<file path="config.mk">
export PLATFORM = asap7
export DESIGN_NAME = scan_doubler
export DESIGN_NICKNAME = d
export VERILOG_FILES = /design/src/rtl/scan_doubler.sv
export SDC_FILE = /design/constraint.sdc
export NUM_CORES = 2
export LEC_CHECK = 0
export BUFFER_PORTS_ARGS = -buffer_cell BUFx2_ASAP7_75t_R
export CORE_MARGIN = 1.5
export CORE_UTILIZATION = 40
export CORNER = TC
export DETAILED_ROUTE_END_ITERATION = 16
export SETUP_SLACK_MARGIN = 15.0
export SYNTH_ARGS = -nofsm -noshare
export SYNTH_HDL_FRONTEND = slang
export SYNTH_SLANG_ARGS = --single-unit
</file>
<file path="constraint.sdc">
# times in ps, capacitances in fF
create_clock -name clk16_i -period 440 [get_ports clk16_i]
set_clock_uncertainty 20 [all_clocks]
set_input_delay 44 -clock clk16_i [delete_from_list [all_inputs] [get_ports clk16_i]]
set_output_delay 44 -clock clk16_i [all_outputs]
set_load 0.5 [all_outputs]
</file>
<file path="src/rtl/scan_doubler.sv">
// scan_doubler: line-doubles PET video into a 31 kHz stream; define SCANLINE_EN to blank the repeat line
module scan_doubler #(
    parameter int MAX_PIXELS = 512,
    parameter int H_SYNC_LEN = 61,
    parameter int PERIOD_W   = 11
) (
    input  logic clk16_i,
    input  logic reset_i,
    input  logic pixel_en_i,
    input  logic h_sync_i,
    input  logic v_sync_i,
    input  logic video_i,
    output logic h_sync_o,
    output logic v_sync_o,
    output logic video_o,
    output logic overflow_o
);
    localparam int AW = $clog2(MAX_PIXELS);
    localparam int CW = $clog2(MAX_PIXELS + 1);
    localparam logic [PERIOD_W-1:0] SAT = '1;

    logic mem [2][MAX_PIXELS];
    logic h_sync_q, wbank, armed, rep, rd_bit, rd_vld;
    logic [CW-1:0] wr_addr, rd_addr, line_len;
    logic [PERIOD_W-1:0] period_cnt, half_period, out_cnt;
    logic ils, mid, ols, wr, drop;

    // writes are ignored until the first line start after reset, so a partial line never reaches the buffer
    always_comb begin
        ils  = h_sync_q & ~h_sync_i;
        mid  = ~rep & (half_period != '0) & (out_cnt == half_period - PERIOD_W'(1));
        ols  = ils | mid;
        wr   = armed & pixel_en_i & ~ils & (wr_addr < CW'(MAX_PIXELS));
        drop = armed & pixel_en_i & ~ils & (wr_addr == CW'(MAX_PIXELS));
    end

    always_ff @(posedge clk16_i) begin
        if (wr) mem[wbank][wr_addr[AW-1:0]] <= video_i;
        rd_bit <= mem[~wbank][rd_addr[AW-1:0]];
    end

    always_ff @(posedge clk16_i) begin
        if (reset_i) begin
            h_sync_q    <= 1'b1;
            wbank       <= 1'b0;
            armed       <= 1'b0;
            rep         <= 1'b0;
            rd_vld      <= 1'b0;
            wr_addr     <= '0;
            rd_addr     <= '0;
            line_len    <= '0;
            period_cnt  <= '0;
            half_period <= '0;
            out_cnt     <= '0;
            h_sync_o    <= 1'b1;
            v_sync_o    <= 1'b1;
            overflow_o  <= 1'b0;
        end else begin
            h_sync_q   <= h_sync_i;
            period_cnt <= ils ? '0 : (period_cnt == SAT ? period_cnt : period_cnt + PERIOD_W'(1));
            overflow_o <= overflow_o | drop;
            rd_vld     <= rd_addr < line_len;
            if (ils) begin
                wbank       <= ~wbank;
                wr_addr     <= '0;
                line_len    <= wr_addr;
                armed       <= 1'b1;
                half_period <= (armed && period_cnt != SAT) ? period_cnt >> 1 : '0;
            end else if (wr) begin
                wr_addr <= wr_addr + CW'(1);
            end
            if (ols) begin
                out_cnt  <= '0;
                rd_addr  <= '0;
                rep      <= ~ils;
                v_sync_o <= v_sync_i;
                h_sync_o <= 1'b0;
            end else begin
                out_cnt  <= out_cnt == SAT ? out_cnt : out_cnt + PERIOD_W'(1);
                rd_addr  <= rd_addr < line_len ? rd_addr + CW'(1) : rd_addr;
                h_sync_o <= h_sync_o | (out_cnt >= PERIOD_W'(H_SYNC_LEN - 1));
            end
        end
    end

`ifdef SCANLINE_EN
    assign video_o = rd_bit & rd_vld & h_sync_o & ~rep;
`else
    assign video_o = rd_bit & rd_vld & h_sync_o;
`endif
endmodule
</file>
### Word-level counts from Yosys, hierarchy flattened

Memories as Yosys holds them, arrays and structs flattened.
Cells that the tools add are included.

* ROM bits: 0
* output and inout bits: 4
* logic and storage cells: 64
* latch bits: 0
* memories: 1
* memory bits (writable): 1024
* bits in registers: 72

* shifts and indexed selects: 0
* divide/modulo/power cells: 0
* order comparisons: 6
* mux-type cells: 9
* multipliers: 0
* bitwise gates (word level): 18
* equal/unequal tests: 5
* $add $sub $neg: 5
* reductions and logical operators: 5

Memory list
* mem: depth 2, width 512, rd ports 1, clocked after Yosys merged registers in 0, wr ports 1, RTL line 22 `logic mem [2][MAX_PIXELS];`

Operator list (number)
* 2-to-1 mux 512 bit: 1
* adder 11 x 1 -> 11 bit, second input constant: 2
* equality test 11 bit, second input constant: 2
* adder 10 x 1 -> 10 bit, second input constant: 2
* greater-or-equal comparator 10 bit, second input constant: 2
* NOT 9 -> 10 bit: 2
* equality test 11 bit: 1
* greater-or-equal comparator 11 x 6 -> 1 bit, second input constant: 1
* != test 11 bit, second input constant: 1
* nonzero test 11 bit: 1
* subtractor 11 x 1 -> 11 bit, second input constant: 1
* equality test 10 bit, second input constant: 1
* less-than comparator 10 x 1 -> 1 bit, second input constant: 1
* less-than comparator 10 bit: 1
* less-than comparator 10 bit, second input constant: 1
* 2-to-1 mux 10 bit: 1
* AND 1 bit: 9
* binary-select mux 1 bit (select 9 bit): 1
* demux 1 bit (select 9 bit): 1
* 2-to-1 mux 1 bit: 5
* NOT 1 bit: 4
* OR reduction 2 bit: 2
* bitwise OR 1 bit: 3
* logical AND 1 bit: 2

### Longest topological paths before layout

* depth in word-level cells: 7
* gate-level depth with buffers: 13
* depth with buffers taken out: 10

### Least setup slack after synthesis

OpenSTA, ideal clock, no wires.

* path type: reg-to-reg
* start: reg wbank
* end: mem mem[0][110] in the netlist's numbering
* cell stages (with the launch flop): 12
* setup slack: 21.3 ps
* clock period less this slack: 418.7 ps
* arrival time: 378.9 ps
* path buffers: 8
* cell sequence: DFFHQNx1 -> BUFx6f -> BUFx3 -> BUFx3 -> BUFx2 -> BUFx2 -> BUFx2 -> AND4x1 -> BUFx2 -> BUFx2 -> AND3x1 -> AO21x1

RTL lines
* from (decl): RTL line 23 `logic h_sync_q, wbank, armed, rep, rd_bit, rd_vld;`
* from (signal assigned): RTL line 64 `wbank <= ~wbank;`
* to (decl): RTL line 22

Straight into the memory's write port.

### Worst setup path after layout

* start: reg wbank
* end: reg rd_bit

* word-level cells in the longest chain between the ends: 5

RTL lines
* NOT 1 bit: RTL line 39 `rd_bit <= mem[~wbank][rd_addr[AW-1:0]];`
* memory read (2 x 512 bit)
* binary-select mux 1 bit (select 9 bit): RTL line 39
* 2-to-1 mux 1 bit (implied by the code) (2 in a row): RTL line 39
* to (signal assigned): RTL line 39
* to (decl): RTL line 23

No other way between the ends. The select of a mux whose other input is x is not followed.
A chain may end at the register's enable or synchronous reset.

==> impl_metrics.ini <==
[detailed_routing]
drtIter0Drc = 1682
routed_wirelength_um = 22000
drt_pass1_iterations = 4
ant_nets = 0
vias = 62500
avgRoutedWirePerCell_um = 3.01
via_per_inst = 8.54
drc = 0

[die]
rows = 171
coreArea_um2 = 2150
die_height_um = 49.5
start_util = 0.404
fp.dieArea_um2 = 2450
fp.dieW_um = 49.5
io_pins = 10

[timing]
setup_viol = 2
fmax_mhz = 2040
rsz0062_at_grt = yes
hold_viol_final = 0
setup_ws_ps = -49.0
slew-limit-headroom = -0.0370
drv_slew = 16
worst_pin_slew_ps = 332
period_share = 1.11
min_period_ps = 489

[logic_synthesis]
async_reset_ff_frac = 0
synth-seq-cells = 1095
yosysMostFrequentCell = DFFHQNx1
yosysTopAreaCellShare = 0.368
synth_nets = 7128
synthTopCellsByCount = 1095 x DFFHQNx1, 1079 x AND3x1, 799 x OR2x2
ys_top_cells_by_area = DFFHQNx1 37%, AND3x1 11%, AOI21x1 9.8%, OR2x2 8.1%, NAND2x1 6.2%
ys_types = 39
syn_area_per_cell_um2 = 0.122
netlist_instances = 7122
synth_largest_area_cell = DFFHQNx1
synth-main-ff-cell = DFFHQNx1
synth_seq_area_share = 0.368
synthesis.area_um2 = 867
yosysWarningCount = 1

[final_layout]
antenna_cells = 0
n_fill_cell = 10200
drive_above_1_share = 0.310
area_growth_pct = 4.66
finalInstanceArea_um2 = 907
final_nets = 6845

[pwr]
swShare = 0.230
p_per_area_nw_per_um2 = 6940
p_comb_frac = 0.110
clkPwrFrac = 0.420
power.total_mw = 6.30
intPower_mw = 4.85
power.switching_mw = 1.45
seq_power_share = 0.470
leakagePower_nw = 970
ir_worst_vdd_mv = 3.72

[setup_path]
cp_max_fo = 24
max_stage_delay_ps = 69
critPathSlowestCell = DFFHQNx3
startpoint_type = register
critPathArrivalTime_ps = 557
ff2ff_setup_slack_ps = -49
critPathRequiredTime_ps = 508
critical_path_class = register to register
cpLargestDelayFamily = compound AO/OA/AOI/OAI gates
worstPathCellList = BUFx12f, INVx11, BUFx12f, BUFx10, OA211x2, OA21x2, OR4x1, OA21x2, AO21x1, OA211x2, OR3x1, AO32x1
crit_buf_inv = 4
critPathCaptureType = register

[global_route]
grt-ovfl-total = 0
grt_pass1_vias = 52700
grt_max_degree = 81
gr-usage-all-layers = 0.104
grt_pass1_wl_um = 31900

[place]
portBuffers = 9
dpl_cell_area_um2 = 869
globalplace.congestion = 0.573
dp_hpwl_um = 13600

[clock_tree]
clk_pin_slew_worst_paths_ps = 16
cts_made_buffers = 60
cts_max_level = 2
clk_path_buf_depth = 3
cts.sinks = 1095
root_buffer = BUFx16f
cts_tree = done
clk_latency_ps = 102

[run]
max_cap_violations = 0

[outcome]
outcome = complete, but fails checks
failed_checks = max-slew violations, negative setup slack

[min_path]
min_path_type = input port to register
power by group through the flow:
stage	clock network, mW	registers, mW	logic, mW
global route	2.74	2.96	0.717
global placement	0	3.06	0.655
CTS	2.66	2.97	0.684
detailed placement	0	3.06	0.656
finish	2.65	2.96	0.691
floorplan	0	3.06	0.541
worst register-to-register path, delay by kind of cell, from the launching register on:
family,cells,stage delay [ps]
buffers and inverters,4,128
AOI/OAI and AO/OA,6,193
and+or+nand+nor,2,69
DFF,1,69
cells in the final DEF (no fill, tap or decap), types with 39 or more instances in the layout:
cell	n
AND2x2	208
AND3x1	1077
AO21x1	496
AOI21x1	730
BUFx2	39
BUFx24	64
BUFx3	194
BUFx6f	137
DFFHQNx1	1091
INVx1	385
NAND2x1	614
NOR2x1	53
OA211x2	371
OA21x2	163
OAI21x1	73
OR2x2	799
OR3x1	73
OR4x1	77
logic make-up after synthesis:
family / share of synthesized area
AO/OA/AOI/OAI: 0.242
flip-flops: 0.368
AND/OR/NAND/NOR: 0.299
XOR/XNOR: 0.00500
buffers and inverters: 0.0853
per-layer routing:
layer  GRT usage  vias up  wire length, µm
M1             -    23500                -
M2         0.265    35400             9040
M3         0.208     3335            10500
M4        0.0173      236             2040
M5        0.0137        2              382
M6             0        2                0
M7             0        -                1
layout make-up:
type	instances	area [µm²]	area share
Inverter	389	17.2	0.0190
Multi-Input combinational cell	4878	474	0.522
Tap cell	428	12.5	0.0138
Sequential cell	1095	319	0.352
Clock buffer	101	31.3	0.0345
Timing Repair Buffer	415	52.4	0.0578
Clock inverter	7	0.714	0.000788
final timing paths:
| kind | startpoint | end | cells after the start |
|---|---|---|---|
| setup reg to reg | wbank | rd_bit | 12 |
| hold / removal | video_i | mem[0][22] | 4 |
| hold reg to reg | rep | rep | 1 |
| setup / recovery | wbank | rd_bit | 12 |
metrics by stage:
| step | setup WS, ps | cells | util | hold WS, ps | TNS [ps] |
|---|---|---|---|---|---|
| after floorplan | 21.3 | 7122 | - | 31.1 | 0 |
| after global placement | -41.4 | 7163 | 0.405 | 32.0 | -41.4 |
| after detailed placement | -43.3 | 7163 | 0.405 | 32.9 | -44.7 |
| after CTS | -24.8 | 7307 | 0.422 | 5.96 | -24.8 |
| after global routing | -47.4 | 7313 | 0.423 | 18.2 | -47.7 |
| final | -49.0 | 7313 | 0.423 | 26.2 | -49.4 |
what timing repair did:
action                     4_1_cts  5_1_grt
gates cloned                     4        2
resized for setup               49       13
setup endpoints to repair       70       18
pin swaps                       19        9
hold buffers                    17        0
hold endpoints to repair        31        0
setup buffers                   15        4
state kept, by name, indices dropped and copies added, names as in the netlist:
register / flops
mem: 1024
armed: 1
rd_bit: 1
h_sync_q: 1
line_len: 10
period_cnt: 11
out_cnt: 11
overflow_o: 1
h_sync_o: 1
rd_addr: 10
half_period: 10
rep: 1
v_sync_o: 1
wr_addr: 10
rd_vld: 1
wbank: 1
(Power assumes the default switching activity.)
